## src/rtl/scsi_xfer_seq.sv

```systemverilog
// Sequencer for CPU register accesses and byte-wide DMA between the SCSI IC and the longword FIFO.
// Outputs are registered from the next-state decode so they are valid in the cycle a state is entered.
module scsi_xfer_seq #(
  parameter int unsigned LANES      = 4,
  parameter int unsigned STROBE_CYC = 2
) (
  input  logic                       nCLK,
  input  logic                       CRESET_,
  input  logic                       CPUREQ,
  input  logic                       RW,
  input  logic                       AS_,
  input  logic                       DMAEN,
  input  logic                       DMADIR,
  input  logic                       DREQ_,
  input  logic                       FIFOFULL,
  input  logic                       FIFOEMPTY,
  output logic                       SCSI_CS_,
  output logic                       RE,
  output logic                       WE,
  output logic                       DACK,
  output logic                       CPU2S,
  output logic                       S2CPU,
  output logic                       S2F,
  output logic                       F2S,
  output logic                       LBYTE_,
  output logic [$clog2(LANES)-1:0]   BO,
  output logic                       INCNI,
  output logic                       INCNO,
  output logic                       PARTIAL,
  output logic                       LS2CPU,
  output logic                       BUSY
);

  localparam int unsigned BW = $clog2(LANES);
  localparam int unsigned CW = 4;
  localparam logic [CW-1:0] STB_LAST = CW'(STROBE_CYC - 1);
  localparam logic [BW-1:0] BO_LAST  = BW'(LANES - 1);

  typedef enum logic [2:0] {
    IDLE, CPU_STB, CPU_TERM, DMA_STB, DMA_END, DMA_REC, FLUSH
  } state_t;

  state_t        state, state_d;
  logic [CW-1:0] cnt, cnt_d;
  logic          CCPUREQ, CDREQ_, CDMAEN, CAS_;
  logic          rw_q, dir_q, en_q;
  logic          in_idle, bo_nz, bo_clr, dma_go, flush_go, rw_eff;

  logic          cs_n_d, re_d, we_d, dack_d, cpu2s_d, s2cpu_d, s2f_d, f2s_d;
  logic          lbyte_n_d, incni_d, incno_d, partial_d, ls2cpu_d, busy_d;
  logic [BW-1:0] bo_d;

  // Input synchronisers plus direction/enable snapshots that only move while idle
  always_ff @(posedge nCLK or negedge CRESET_) begin
    if (!CRESET_) begin
      CCPUREQ <= 1'b0;
      CDREQ_  <= 1'b1;
      CDMAEN  <= 1'b0;
      CAS_    <= 1'b1;
      rw_q    <= 1'b0;
      dir_q   <= 1'b0;
      en_q    <= 1'b0;
    end else begin
      CCPUREQ <= CPUREQ;
      CDREQ_  <= DREQ_;
      CDMAEN  <= DMAEN;
      CAS_    <= AS_;
      if (in_idle) begin
        rw_q  <= RW;
        dir_q <= DMADIR;
        en_q  <= CDMAEN;
      end
    end
  end

  assign in_idle  = (state == IDLE);
  assign bo_nz    = (BO != '0);
  assign rw_eff   = in_idle ? RW : rw_q;
  // A new enable or a direction flip restarts the word; no byte starts on that cycle
  assign bo_clr   = in_idle & ((CDMAEN & ~en_q) | (DMADIR != dir_q));
  assign dma_go   = CDMAEN & ~CDREQ_ & ~bo_clr &
                    (bo_nz | (dir_q ? ~FIFOEMPTY : ~FIFOFULL));
  assign flush_go = ~CDMAEN & ~dir_q & bo_nz & ~bo_clr;

  // State register
  always_ff @(posedge nCLK or negedge CRESET_) begin
    if (!CRESET_) begin
      state <= IDLE;
      cnt   <= '0;
    end else begin
      state <= state_d;
      cnt   <= cnt_d;
    end
  end

  // Next-state and strobe-counter logic
  always_comb begin
    state_d = state;
    case (state)
      IDLE: begin
        if (CCPUREQ)       state_d = CPU_STB;
        else if (dma_go)   state_d = DMA_STB;
        else if (flush_go) state_d = FLUSH;
      end
      CPU_STB:  if (cnt == STB_LAST) state_d = CPU_TERM;
      CPU_TERM: if (CAS_) state_d = IDLE;
      DMA_STB:  if (cnt == STB_LAST) state_d = DMA_END;
      DMA_END:  state_d = DMA_REC;
      DMA_REC:  state_d = IDLE;
      FLUSH:    state_d = IDLE;
      default:  state_d = IDLE;
    endcase
    cnt_d = '0;
    if ((state_d == state) && ((state == CPU_STB) || (state == DMA_STB)))
      cnt_d = cnt + CW'(1);
  end

  // Output decode from the next state
  always_comb begin
    cs_n_d    = 1'b1;
    re_d      = 1'b0;
    we_d      = 1'b0;
    dack_d    = 1'b0;
    cpu2s_d   = 1'b0;
    s2cpu_d   = 1'b0;
    s2f_d     = 1'b0;
    f2s_d     = 1'b0;
    lbyte_n_d = 1'b1;
    incni_d   = 1'b0;
    incno_d   = 1'b0;
    partial_d = 1'b0;
    ls2cpu_d  = 1'b0;
    busy_d    = (state_d != IDLE);
    bo_d      = bo_clr ? '0 : BO;
    case (state_d)
      CPU_STB: begin
        cs_n_d  = 1'b0;
        re_d    = rw_eff;
        we_d    = ~rw_eff;
        s2cpu_d = rw_eff;
        cpu2s_d = ~rw_eff;
      end
      CPU_TERM: ls2cpu_d = 1'b1;
      DMA_STB: begin
        dack_d = 1'b1;
        if (!dir_q) begin
          re_d      = 1'b1;
          s2f_d     = 1'b1;
          lbyte_n_d = (cnt_d != STB_LAST);
        end else begin
          we_d  = 1'b1;
          f2s_d = 1'b1;
        end
      end
      DMA_END: begin
        bo_d    = BO + BW'(1);
        incni_d = ~dir_q & (BO == BO_LAST);
        incno_d = dir_q & (BO == BO_LAST);
      end
      FLUSH: begin
        incni_d   = 1'b1;
        partial_d = 1'b1;
        bo_d      = '0;
      end
      default: ;
    endcase
  end

  // Output registers
  always_ff @(posedge nCLK or negedge CRESET_) begin
    if (!CRESET_) begin
      SCSI_CS_ <= 1'b1;
      RE       <= 1'b0;
      WE       <= 1'b0;
      DACK     <= 1'b0;
      CPU2S    <= 1'b0;
      S2CPU    <= 1'b0;
      S2F      <= 1'b0;
      F2S      <= 1'b0;
      LBYTE_   <= 1'b1;
      BO       <= '0;
      INCNI    <= 1'b0;
      INCNO    <= 1'b0;
      PARTIAL  <= 1'b0;
      LS2CPU   <= 1'b0;
      BUSY     <= 1'b0;
    end else begin
      SCSI_CS_ <= cs_n_d;
      RE       <= re_d;
      WE       <= we_d;
      DACK     <= dack_d;
      CPU2S    <= cpu2s_d;
      S2CPU    <= s2cpu_d;
      S2F      <= s2f_d;
      F2S      <= f2s_d;
      LBYTE_   <= lbyte_n_d;
      BO       <= bo_d;
      INCNI    <= incni_d;
      INCNO    <= incno_d;
      PARTIAL  <= partial_d;
      LS2CPU   <= ls2cpu_d;
      BUSY     <= busy_d;
    end
  end

endmodule

```

## config.mk

```make
export PLATFORM = ihp-sg13g2
export DESIGN_NAME = scsi_xfer_seq
export DESIGN_NICKNAME = d
export VERILOG_FILES = /design/src/rtl/scsi_xfer_seq.sv
export SDC_FILE = /design/constraint.sdc
export NUM_CORES = 1
export LEC_CHECK = 0
export BUFFER_PORTS_ARGS = -buffer_cell sg13g2_buf_2
export CORE_UTILIZATION = 49
export CTS_CLUSTER_SIZE = 7
export DETAILED_ROUTE_END_ITERATION = 10
export PLACE_DENSITY_LB_ADDON = 0.08
export SLEW_MARGIN = 5
export SYNTH_ARGS = -nofsm -noshare
export SYNTH_HDL_FRONTEND = slang
export SYNTH_SLANG_ARGS = --single-unit
```

## constraint.sdc

```tcl
create_clock -name nCLK -period 1.32 [get_ports nCLK]
set_clock_uncertainty 0.2 [all_clocks]
set_input_delay 0.132 -clock nCLK [delete_from_list [all_inputs] [get_ports nCLK]]
set_output_delay 0.132 -clock nCLK [all_outputs]
set_load 0.005 [all_outputs]
```

== Word level (Yosys, flattened, before mapping) ==
Cells that the tools add are included.

* Multiplexer cells: 28
* Divide/modulo/power cells: 0
* Bitwise gates (word level): 20
* Order comparisons: 0
* Add/sub/neg operators: 2
* Equality and inequality tests: 14
* Multiply operators: 0
* Reductions and logical operators: 6
* Shifts and indexed selects: 0

{| class="wikitable"
|+ Operator list
! operator !! number
|-
| 3-bit 2-to-1 mux || 6
|-
| 1-bit 2-to-1 mux || 15
|-
| 3-bit case mux with 5 select lines || 1
|-
| 3-bit by 2-bit equality test with 1-bit output, second input constant || 4
|-
| 1-bit bitwise AND || 10
|-
| 3-bit equality test, second input constant || 3
|-
| 1-bit inverter || 8
|-
| 3-bit by 1-bit equality test with 1-bit output, second input constant || 2
|-
| 1-bit case mux with 2 select lines || 3
|-
| 3-bit nonzero test || 2
|-
| 4-bit by 1-bit adder with 4-bit output, second input constant || 1
|-
| 4-bit by 1-bit equality test with 1-bit output, second input constant || 1
|-
| 4-bit 2-to-1 mux || 1
|-
| 4-bit by 1-bit inequality test with 1-bit output, second input constant || 1
|-
| 2-bit case mux with 2 select lines || 1
|-
| 3-bit equality test || 1
|-
| 3-bit logical NOT || 1
|-
| 2-bit by 1-bit adder with 2-bit output, second input constant || 1
|-
| 2-bit equality test, second input constant || 1
|-
| 2-bit 2-to-1 mux || 1
|-
| 1-bit OR || 2
|-
| 2-bit nonzero test || 1
|-
| 1-bit logical AND || 1
|-
| 1-bit logical OR || 1
|-
| 1-bit inequality test || 1
|}

* Bits in latches: 0
* RAM bits: 0
* ROM bits: 0
* Input port bits: 10
* Memories kept: 0
* Bits in registers: 30
* Word-level logic and storage cells: 94
* Output and inout bits: 16

== Depth between registers and ports, before layout ==
Gate-level depths: netlist (run 1).

* Depth after elaboration: 16
* Mapped depth: 7
* Mapped depth without buffers: 5

== Worst setup path after synthesis (run 1) ==
No wires, ideal clock.

* Path kind: reg2reg
* Start point: reg dir_q
* End point: reg LBYTE_
* Buffers on the path: 0
* Required time: 1.003 ns
* Clock period less this slack: 1.272 ns
* Stages on the path, launching flop included: 6
* Data arrival time: 0.955 ns
* Setup time: 0.117 ns
* Setup slack: 0.048 ns
* Cells stage by stage: dfrbpq_1 -> mux2_1 -> a21o_1 -> a21o_1 -> a221oi_1 -> and2_1

* Word-level cells in the longest chain between the ends: 15
* Elaborated cells on any way between the ends: 23
* Those cells by class: eq/ne: 4; mux: 8; bitwise: 10; reduce/logical: 1

{| class="wikitable"
|+ RTL lines
! element !! RTL line !! RTL
|-
| from (decl) || 46 || <nowiki>logic rw_q, dir_q, en_q;</nowiki>
|-
| from (signal assigned) || 61 || <nowiki>dir_q <= 1'b0;</nowiki>
|-
| from (signal assigned) || 70 || <nowiki>dir_q <= DMADIR;</nowiki>
|-
| 1-bit inequality test || 80 || <nowiki>assign bo_clr = in_idle & ((CDMAEN & ~en_q) | (DMADIR != dir_q));</nowiki>
|-
| 1-bit OR || 80 ||
|-
| 1-bit bitwise AND || 80 ||
|-
| 1-bit inverter || 81, 83 ||
|-
| 1-bit bitwise AND, on equally long branches || 83, 81 ||
|-
| 3-bit 2-to-1 mux / 1-bit bitwise AND (equally long branches) || 103, 81 ||
|-
| 3-bit 2-to-1 mux || 102 || <nowiki>else if (dma_go) state_d = DMA_STB;</nowiki>
|-
| 3-bit 2-to-1 mux || 101 || <nowiki>if (CCPUREQ) state_d = CPU_STB;</nowiki>
|-
| 3-bit case mux with 5 select lines || 99 || <nowiki>case (state)</nowiki>
|-
| 3-bit equality test || 114 || <nowiki>if ((state_d == state) && ((state == CPU_STB) || (state == DMA_STB)))</nowiki>
|-
| 1-bit logical AND || 114 ||
|-
| 4-bit 2-to-1 mux || 114 ||
|-
| 4-bit by 1-bit inequality test with 1-bit output || 149 || <nowiki>lbyte_n_d = (cnt_d != STB_LAST);</nowiki>
|-
| 1-bit 2-to-1 mux || 146 || <nowiki>if (!dir_q) begin</nowiki>
|-
| 1-bit 2-to-1 mux * || 135 || <nowiki>case (state_d)</nowiki>
|-
| to (signal assigned) || 196 || <nowiki>LBYTE_ <= lbyte_n_d;</nowiki>
|-
| to (decl) || 25 || <nowiki>output logic LBYTE_,</nowiki>
|}

Mark *: on every way between the ends. The rest lies on a longest branch, timed or not.
A chain may end at the register's enable or synchronous reset.

== Final worst setup path (run 1) ==
* Start point: reg dir_q
* End point: reg WE

* Word-level cells in the longest chain between the ends: 11
* Elaborated cells on any way between the ends: 20
* Those cells by class: eq/ne: 3; mux: 7; bitwise: 10

{| class="wikitable"
|+ RTL lines
! element !! RTL line !! RTL
|-
| 1-bit inequality test || 80 ||
|-
| 1-bit OR || 80 ||
|-
| 1-bit bitwise AND || 80 ||
|-
| 1-bit inverter || 81, 83 ||
|-
| 1-bit bitwise AND, on equally long branches || 83, 81 ||
|-
| 3-bit 2-to-1 mux / 1-bit bitwise AND (equally long branches) || 103, 81 ||
|-
| 3-bit 2-to-1 mux || 102 ||
|-
| 3-bit 2-to-1 mux || 101 ||
|-
| 3-bit case mux with 5 select lines || 99 ||
|-
| 3-bit by 2-bit equality test with 1-bit output / 3-bit by 1-bit equality test with 1-bit output (equally long branches) || 135 ||
|-
| 1-bit case mux with 2 select lines * || 135 ||
|-
| named net we_d || 49 || <nowiki>logic cs_n_d, re_d, we_d, dack_d, cpu2s_d, s2cpu_d, s2f_d, f2s_d;</nowiki>
|-
| to (signal assigned) || 190 || <nowiki>WE <= we_d;</nowiki>
|-
| to (decl) || 19 || <nowiki>output logic WE,</nowiki>
|}

Mark *: on every way through the listed nets, which the timed path passes. The rest lies on a longest branch.

==> flow_metrics.env, run 1 <==
export IMPL_wl_metal3_mm=1.88
export IMPL_slew_viol_final=0
export IMPL_synth_fp_nets=144
export IMPL_drt_iter0_markers=68
export IMPL_cp_required_ns=1.22
export IMPL_finalSetupTns_ns=-0.00485
export IMPL_setup_viol=2
export IMPL_ys_seq_elements=30
export IMPL_finalHoldViolCount=0
export IMPL_grt_pass1_vias=1127
export IMPL_io_buffer_count=25
export IMPL_synthSimpleGateAreaFrac=0.222
export IMPL_place_congestion=0.471
export IMPL_cp_slowest_cell="dfrbpq_2"
export IMPL_p_leak_nw=119
export IMPL_ys_top_cells_by_count="dfrbpq_1, inv_1, nor2_1, nand2_1, o21ai_1"
export IMPL_max_cap_viol_count=0
export IMPL_synthesis_area_mm2=0.00246
export IMPL_largest_registers="cnt: 4 flops, state: 3 flops, BO: 2 flops"
export IMPL_die_width_um=106
export IMPL_slowest_delay_ns=0.20
export IMPL_ios=26
export IMPL_wl_metal2_mm=2.26
export IMPL_synth_ff_type="dfrbpq_1"
export IMPL_arrival_ns=1.22
export IMPL_routed_via_density=5.81
export IMPL_die_y_um=106
export IMPL_clock_path_buffers=2
export IMPL_area_delta_synth_final_pct=29.0
export IMPL_drcViolationCount=0
export IMPL_synthMuxAreaShare=0.00737
export IMPL_rows=18
export IMPL_powerDensity_mw_per_mm2=943
export IMPL_tap_cells=0
export IMPL_cts_tree="done"
export IMPL_synth_top_area_share=0.597
export IMPL_slew_headroom=0.910
export IMPL_critical_path_top_delay_family="compound AO/OA/AOI/OAI gates"
export IMPL_routed_wl_mm=4.31
export IMPL_grt_pass1_wl_mm=6.79
export IMPL_period_minus_slack_ns=1.32
export IMPL_hold_ws_ns=0.116
export IMPL_end_kind="flop"
export IMPL_hpwl_mm=3.17
export IMPL_worst_pin_slew_ns=0.225
export IMPL_start_kind="flop"
export IMPL_start_util=0.513
export IMPL_synth_comb_area_leader="simple AND/OR/NAND/NOR gates"
export IMPL_grt_total_usage=0.0588
export IMPL_status="complete, but fails checks"
export IMPL_yosys_warnings=1
export IMPL_clk_pin_slew_ns=0.04
export IMPL_nFillCells=243
export IMPL_post_place_ws_ns=-0.0380
export IMPL_cts_sink_count=30
export IMPL_n_antenna_cell=0
export IMPL_fin_crit_sh=1.00
export IMPL_synth_most_common_cell="dfrbpq_1"
export IMPL_vias=1173
export IMPL_largest_reg_flops=4
export IMPL_violations="negative setup slack"
export IMPL_drtPass1Iterations=4
export IMPL_synth_xor_area_share=0.0177
export IMPL_die_area_mm2=0.0112
export IMPL_insertion_delay_ns=0.22
export IMPL_wl_metal4_um=162
export IMPL_regMostFlops="cnt"
export IMPL_wire_per_inst_um=21.3
export IMPL_syn_area_per_cell_um2=18.4
export IMPL_grt_overflow_total=0
export IMPL_synth_area_leaders="dfrbpq_1, nor2_1, nand2_1"
export IMPL_critical_path_buf_inv_count=1
export IMPL_fmax_mhz=756
export IMPL_critical_path_class="flop to flop"
export IMPL_crit_fanout=3
export IMPL_min_path_type="flop to flop"
export IMPL_rsz0062_at_grt="true"
export IMPL_cts_made_buffers=9
export IMPL_core_area_mm2=0.00480
export IMPL_synthCells=134
export IMPL_drive_above_1_share=0.282
export IMPL_synth_cell_type_count=29
export IMPL_fanout_violations=0
export IMPL_antenna_found_initial=0
export IMPL_grt_max_degree=9
export IMPL_yosys_area_top_type="dfrbpq_1"
export IMPL_synth_compound_area_frac=0.120
export IMPL_crit_path_cell_trace="xnor2_1, nand4_1, a21o_1, buf_1, a221oi_1, or2_1"
export IMPL_peakVddDrop_mv=4.23
export IMPL_h_tree_depth=3
export IMPL_fin_ws_ns=-0.00243
export IMPL_finalNetCount=212
export IMPL_ant_nets=0
export IMPL_yosysSeqAreaShare=0.597
export IMPL_root_buffer="buf_4"
[layer usage]
layer | vias up | global-route usage | part of all wire
Metal1 | 626 | - | -
Metal2 | 505 | 0.150 | 0.53
Metal3 | 42 | 0.0917 | 0.44
Metal4 | 0 | 0 | 0.038
Metal5 | - | 0 | 0
[timing repair]
action                                  4_1_cts  5_1_grt
setup buffers                                 3        2
hold endpoints to repair                      9        0
hold buffers                                  7        0
resized for setup                             3       13
pin swaps                                    12        9
endpoints found under the setup margin        6       15
[placed cells by master, fill, tap and decap left out, drive strengths merged, types with 7 or more instances in the layout]
master / Yosys / final
o21ai: 8 / 8
nor2: 12 / 12
dlygate4sd3: 0 / 7
inv: 12 / 14
nand2: 11 / 11
buf: 2 / 61
a21oi: 8 / 8
dfrbpq: 30 / 30
[tightest hold or removal path, cell delays in order (launching register included)]
cell and delay, ns:
dfrbpq_1 0.19, inv_1 0.04, o21ai_1 0.06
[stage by stage]
stage | area [µm²] | power, mW | instances | utilization
detailed placement | 2830 | 2.45 | 179 | 0.590
finish | 3180 | 2.99 | 202 | 0.661
global route | 3180 | 3.17 | 202 | 0.661
CTS | 3110 | 2.97 | 200 | 0.649
global placement | 2830 | 2.43 | 179 | 0.590
floorplan | 2460 | 2.12 | 134 | -
[power by group]
group / internal [mW] / switching [mW]
registers: 1.56 / 0.0642
clock network: 0.253 / 0.213
logic: 0.421 / 0.480
[cell families (layout without fill, tap and decap cells)]
kind of cell              after synthesis  after routing
muxes                                   1              1
DFF                                    30             30
buffers and inverters                  14             82
and+or+nand+nor                        59             59
AOI/OAI and AO/OA                      27             27
xor gates and xnor gates                3              3
[layout make-up]
cell class                      count  area, µm²  share of cell area
Clock buffer                        9        131              0.0411
Inverter                           12       65.3              0.0206
Clock inverter                      2       10.9             0.00343
Sequential cell                    30       1480               0.465
Timing Repair Buffer               59        550               0.173
Multi-Input combinational cell     90        942               0.297
[worst paths after layout]
kind,from,to,slack [ns],depth (start not counted)
min reg2reg,en_q,en_q,0.12,2
max reg2reg,dir_q,WE,-0.002,6
min in group asynchronous,CRESET_,cnt[0],0.30,2
max,dir_q,WE,-0.002,6
max in group asynchronous,CRESET_,BO[0],0.32,3
min,en_q,en_q,0.12,2
Power figures use the tool's default switching activity.
==> run 2: changes to the inputs <==
- PLACE_DENSITY: default -> 0.76
- PLACE_DENSITY_LB_ADDON: 0.08 -> default
==> run 2 against run 1 <==
Against the previous run: the flow still finishes with violations (negative setup slack); flip-flop and latch count unchanged; cell count rose by 1.5%; non-clock buffer count grew 3; via count increased by 2.6%.
==> flow_metrics.env, run 2 (synthesized netlist as in run 1, its figures left out) <==
export IMPL_switching_share=0.252
export IMPL_final_cell_mix="buf_2, dfrbpq_1, buf_1"
export IMPL_grt_pass1_vias=1208
export IMPL_rows=18
export IMPL_fin_crit_sh=1.03
export IMPL_clock_path_buffers=2
export IMPL_powerDensity_mw_per_mm2=944
export IMPL_switchingPower_mw=0.761
export IMPL_violations="negative setup slack"
export IMPL_rr_startpoint="state[2]"
export IMPL_grt_max_degree=9
export IMPL_status="complete, but fails checks"
export IMPL_routed_wl_mm=4.41
export IMPL_layout_commonest_cell="buf_2"
export IMPL_arrival_ns=1.26
export IMPL_n_antenna_cell=0
export IMPL_antenna_found_initial=0
export IMPL_regToRegSetupSlack_ns=-0.04
export IMPL_core_area_mm2=0.00480
export IMPL_wire_per_inst_um=21.5
export IMPL_hold_depth=2
export IMPL_io_buffer_count=25
export IMPL_wl_metal4_um=189
export IMPL_largest_registers="cnt: 4 flops, state: 3 flops, BO: 2 flops"
export IMPL_hold_ws_ns=0.121
export IMPL_fanout_violations=0
export IMPL_critical_path_class="flop to flop"
export IMPL_die_width_um=106
export IMPL_start_util=0.513
export IMPL_start_kind="flop"
export IMPL_clock_power_share=0.150
export IMPL_die_y_um=106
export IMPL_rsz0062_at_grt="true"
export IMPL_cts_sink_count=30
export IMPL_h_tree_depth=3
export IMPL_p_leak_nw=117
export IMPL_drt_iter0_markers=75
export IMPL_max_cap_viol_count=0
export IMPL_worst_pin_slew_ns=0.218
export IMPL_period_minus_slack_ns=1.36
export IMPL_ant_nets=0
export IMPL_total_power_mw=3.02
export IMPL_largest_reg_flops=4
export IMPL_regMostFlops="cnt"
export IMPL_worst_r2r_cell_count=6
export IMPL_grt_total_usage=0.0571
export IMPL_finalNetCount=215
export IMPL_drcViolationCount=0
export IMPL_post_place_ws_ns=-0.0163
export IMPL_min_to="en_q"
export IMPL_end_kind="flop"
export IMPL_finalSetupTns_ns=-0.0674
export IMPL_worst_r2r_endpoint="LBYTE_"
export IMPL_worstHoldStart="en_q"
export IMPL_tap_cells=0
export IMPL_grt_pass1_wl_mm=6.92
export IMPL_power_frac_comb=0.304
export IMPL_cts_tree="done"
export IMPL_drive_above_1_share=0.273
export IMPL_slew_headroom=0.913
export IMPL_wl_metal3_mm=1.80
export IMPL_slew_viol_final=0
export IMPL_peakVddDrop_mv=5.77
export IMPL_ios=26
export IMPL_crit_fanout=3
export IMPL_hpwl_mm=3.10
export IMPL_vias=1204
export IMPL_cts_made_buffers=9
export IMPL_area_delta_synth_final_pct=30.0
export IMPL_insertion_delay_ns=0.21
export IMPL_die_area_mm2=0.0112
export IMPL_fin_ws_ns=-0.0412
export IMPL_place_congestion=0.473
export IMPL_clk_pin_slew_ns=0.03
export IMPL_root_buffer="buf_4"
export IMPL_cp_required_ns=1.22
export IMPL_setup_viol=3
export IMPL_wl_metal2_mm=2.42
export IMPL_fin_util=0.667
export IMPL_drtPass1Iterations=4
export IMPL_seqPwrFrac=0.546
export IMPL_power_internal_mw=2.26
export IMPL_min_path_type="flop to flop"
export IMPL_fmax_mhz=735
export IMPL_grt_overflow_total=0
export IMPL_finalHoldViolCount=0
export IMPL_routed_via_density=5.87
run 2: changes by cell type in the layout (fill, tap and decap cells not counted), sizes merged:
cell,previous run,this run
buf,61,64
run 2: worst max-delay path by stage:
stage	start	end	slack, ns	depth (start not counted)
2_1_floorplan	dir_q	LBYTE_	0.05	5
3_3_place_gp	state[2]	LBYTE_	0.02	5
3_5_place_dp	dir_q	LBYTE_	-0.02	5
4_1_cts	cnt[0]	LBYTE_	0.0005	5
5_1_grt	dir_q	LBYTE_	-0.08	6
6_report	state[2]	LBYTE_	-0.04	6
run 2: worst max-delay path, cell delays in order, from the launching register on:
cell and delay (ns):
dfrbpq_2 0.20, nor3_2 0.13, nand4_1 0.17, a21o_1 0.19, a221oi_1 0.17, buf_2 0.12, and2_1 0.08
run 2: power groups by stage:
stage	Combinational (mW)	Sequential (mW)	Clock (mW)
floorplan	0.473	1.65	0
global placement	0.754	1.64	0
detailed placement	0.776	1.64	0
CTS	0.822	1.64	0.467
global route	1.01	1.66	0.505
finish	0.918	1.65	0.453
run 2: metal layers:
metal | vias to the layer above | track usage | share of wire
Metal1 | 636 | - | -
Metal2 | 534 | 0.153 | 0.55
Metal3 | 34 | 0.0834 | 0.41
Metal4 | 0 | 0.000877 | 0.043
Metal5 | - | 0 | 0
run 2: area by class of cell:
type,count,area (µm²)
Timing Repair Buffer,62,584
Clock inverter,2,10.9
Clock buffer,9,131
Sequential cell,30,1480
Multi-Input combinational cell,90,929
Fill cell,248,1600
Inverter,12,65.3
run 2: timing repair:
| item | 4_1_cts | 5_1_grt |
|---|---|---|
| pin swaps | 7 | 10 |
| resized for setup | 3 | 12 |
| setup endpoints to repair | 3 | 9 |
| setup buffers | 4 | 7 |
| endpoints found under the hold margin | 8 | 0 |
| hold buffers | 7 | 0 |
run 2: per-stage QoR:
stage               cells  cell area [µm²]
detailed placement    176             2810
global route          205             3200
floorplan             134             2460
CTS                   198             3100
finish                205             3200
global placement      176             2810
==> run 3: changes to the inputs <==
- CORE_MARGIN: default -> 22
- CORE_UTILIZATION: 49 -> 54
- PLACE_DENSITY: 0.76 -> default
- PLACE_DENSITY_LB_ADDON: default -> 0.08
- clock period: 1.32 -> 1.3 ns (I/O delays scaled with it)
==> run 3 against run 2 <==
Against the previous run: the run still ends with negative setup slack unresolved; sequential power about the same; fmax fell by 1.7%; global-route usage decreased by 0.089 points; critical path depth shrank 1; die area rose by 11%; clock power shrank 24%; worst hold slack lost 0.034 ns; via count increased by 3.7%; first-iteration DRC count rose by 61%; clock-buffer cell count stayed put; largest cell class unchanged.
==> flow_metrics.env, run 3 (synthesized netlist as in run 1, its figures left out) <==
export IMPL_slew_headroom=0.907
export IMPL_finalNetCount=217
export IMPL_rr_startpoint="dir_q"
export IMPL_finalHoldViolCount=0
export IMPL_switching_share=0.263
export IMPL_power_internal_mw=2.17
export IMPL_worst_pin_slew_ns=0.232
export IMPL_io_buffer_count=25
export IMPL_start_util=0.570
export IMPL_grt_pass1_wl_mm=7.48
export IMPL_worstHoldStart="cnt[0]"
export IMPL_die_y_um=112
export IMPL_cts_sink_count=30
export IMPL_power_frac_comb=0.323
export IMPL_final_cell_area_mm2=0.00316
export IMPL_cts_tree="done"
export IMPL_core_area_mm2=0.00432
export IMPL_crit_path_cell_trace="xnor2_1, and4_2, nand3_1, a221oi_1, or2_1"
export IMPL_p_leak_nw=95.4
export IMPL_root_buffer="buf_2"
export IMPL_n_antenna_cell=0
export IMPL_regToRegSetupSlack_ns=-0.08
export IMPL_cp_slowest_cell="and4_2"
export IMPL_clk_pin_slew_ns=0.06
export IMPL_wire_per_inst_um=22.7
export IMPL_critical_path_class="flop to flop"
export IMPL_die_width_um=112
export IMPL_insertion_delay_ns=0.24
export IMPL_wl_metal2_mm=2.45
export IMPL_wl_metal4_um=303
export IMPL_worst_r2r_cell_count=5
export IMPL_switchingPower_mw=0.774
export IMPL_fin_crit_sh=1.06
export IMPL_cts_made_buffers=9
export IMPL_layout_commonest_cell="buf_2"
export IMPL_violations="negative setup slack"
export IMPL_max_cap_viol_count=0
export IMPL_grt_total_usage=0.0562
export IMPL_end_kind="flop"
export IMPL_hpwl_mm=3.50
export IMPL_setup_viol=5
export IMPL_grt_overflow_total=0
export IMPL_worst_r2r_endpoint="RE"
export IMPL_drcViolationCount=0
export IMPL_grt_max_degree=9
export IMPL_ant_nets=0
export IMPL_drt_iter0_markers=121
export IMPL_slowest_delay_ns=0.24
export IMPL_tap_cells=0
export IMPL_min_path_type="flop to flop"
export IMPL_drtPass1Iterations=4
export IMPL_drive_above_1_share=0.261
export IMPL_powerDensity_mw_per_mm2=932
export IMPL_routed_via_density=6.03
export IMPL_largest_reg_flops=4
export IMPL_seqPwrFrac=0.560
export IMPL_place_congestion=0.491
export IMPL_final_cell_mix="buf_2, buf_1, dfrbpq_1"
export IMPL_area_delta_synth_final_pct=28.4
export IMPL_clock_power_share=0.116
export IMPL_crit_fanout=4
export IMPL_vias=1249
export IMPL_rows=17
export IMPL_status="complete, but fails checks"
export IMPL_die_area_mm2=0.0124
export IMPL_clock_path_buffers=2
export IMPL_period_minus_slack_ns=1.38
export IMPL_rsz0062_at_grt="true"
export IMPL_start_kind="flop"
export IMPL_largest_registers="cnt: 4 flops, state: 3 flops, BO: 2 flops"
export IMPL_grt_pass1_vias=1232
export IMPL_arrival_ns=1.29
export IMPL_crit_end="RE"
export IMPL_cp_required_ns=1.21
export IMPL_fin_ws_ns=-0.0841
export IMPL_crit_start="dir_q"
export IMPL_dpl_cell_area_mm2=0.00285
export IMPL_slew_viol_final=0
export IMPL_h_tree_depth=3
export IMPL_fmax_mhz=722
export IMPL_regMostFlops="cnt"
export IMPL_routed_wl_mm=4.71
export IMPL_wl_metal3_mm=1.95
export IMPL_ios=26
export IMPL_fanout_violations=0
export IMPL_antenna_found_initial=0
export IMPL_peakVddDrop_mv=4.49
export IMPL_post_place_ws_ns=-0.0145
run 3: changes by cell type in the layout (fill, tap and decap cells not counted), sizes merged:
cell and delta:
buf +2
run 3: worst min-delay path by stage:
stage	cells after the start	slack [ns]	endpoint
global placement	1	0.02	CCPUREQ
finish	1	0.09	cnt[0]
CTS	1	0.09	cnt[0]
floorplan	0	-0.04	CCPUREQ
detailed placement	1	0.02	CDMAEN
global route	1	0.11	cnt[0]
run 3: routing by layer:
layer | share of wire | vias to the layer above | track usage
Metal5 | 0 | - | 0
Metal4 | 0.064 | 0 | 0.00155
Metal3 | 0.41 | 57 | 0.0805
Metal2 | 0.52 | 556 | 0.152
Metal1 | - | 636 | -
run 3: timing repair:
action                                  CTS  global route
pin swaps                                 5            13
endpoints found under the hold margin     9             0
setup buffers                             4             6
hold buffers                              7             0
endpoints found under the setup margin    5            15
gates resized for setup                   2            10
gates cloned                              0             0
run 3: layout make-up:
type / instances / area, µm²
Timing Repair Buffer: 64 / 597
Fill cell: 186 / 1160
Clock buffer: 9 / 81.6
Inverter: 12 / 65.3
Clock inverter: 2 / 10.9
Multi-Input combinational cell: 90 / 931
Sequential cell: 30 / 1480
run 3: critical path: cells and delay by family (launching register included):
| kind | cells | cell delay, ns |
|---|---|---|
| simple gates | 3 | 0.48 |
| compound gates | 1 | 0.23 |
| flops | 1 | 0.21 |
| xor+xnor | 1 | 0.13 |
run 3: power by group through the flow:
stage / clock (mW) / sequential [mW] / combinational (mW)
3_3_place_gp: 0 / 1.66 / 0.825
4_1_cts: 0.351 / 1.65 / 0.895
2_1_floorplan: 0 / 1.67 / 0.480
6_report: 0.343 / 1.65 / 0.953
3_5_place_dp: 0 / 1.66 / 0.847
5_1_grt: 0.382 / 1.67 / 1.05
run 3: through the flow:
| stage | power, mW | hold slack (ns) | util | std cells | setup TNS [ns] |
|---|---|---|---|---|---|
| final | 2.95 | 0.0865 | 0.732 | 207 | -0.222 |
| after global routing | 3.10 | 0.105 | 0.732 | 207 | -0.799 |
| after CTS | 2.89 | 0.0901 | 0.715 | 201 | 0 |
| after detailed placement | 2.51 | 0.0219 | 0.659 | 179 | -0.0145 |
| after global placement | 2.48 | 0.0216 | 0.659 | 179 | 0 |
| after floorplan | 2.15 | -0.0378 | - | 134 | 0 |
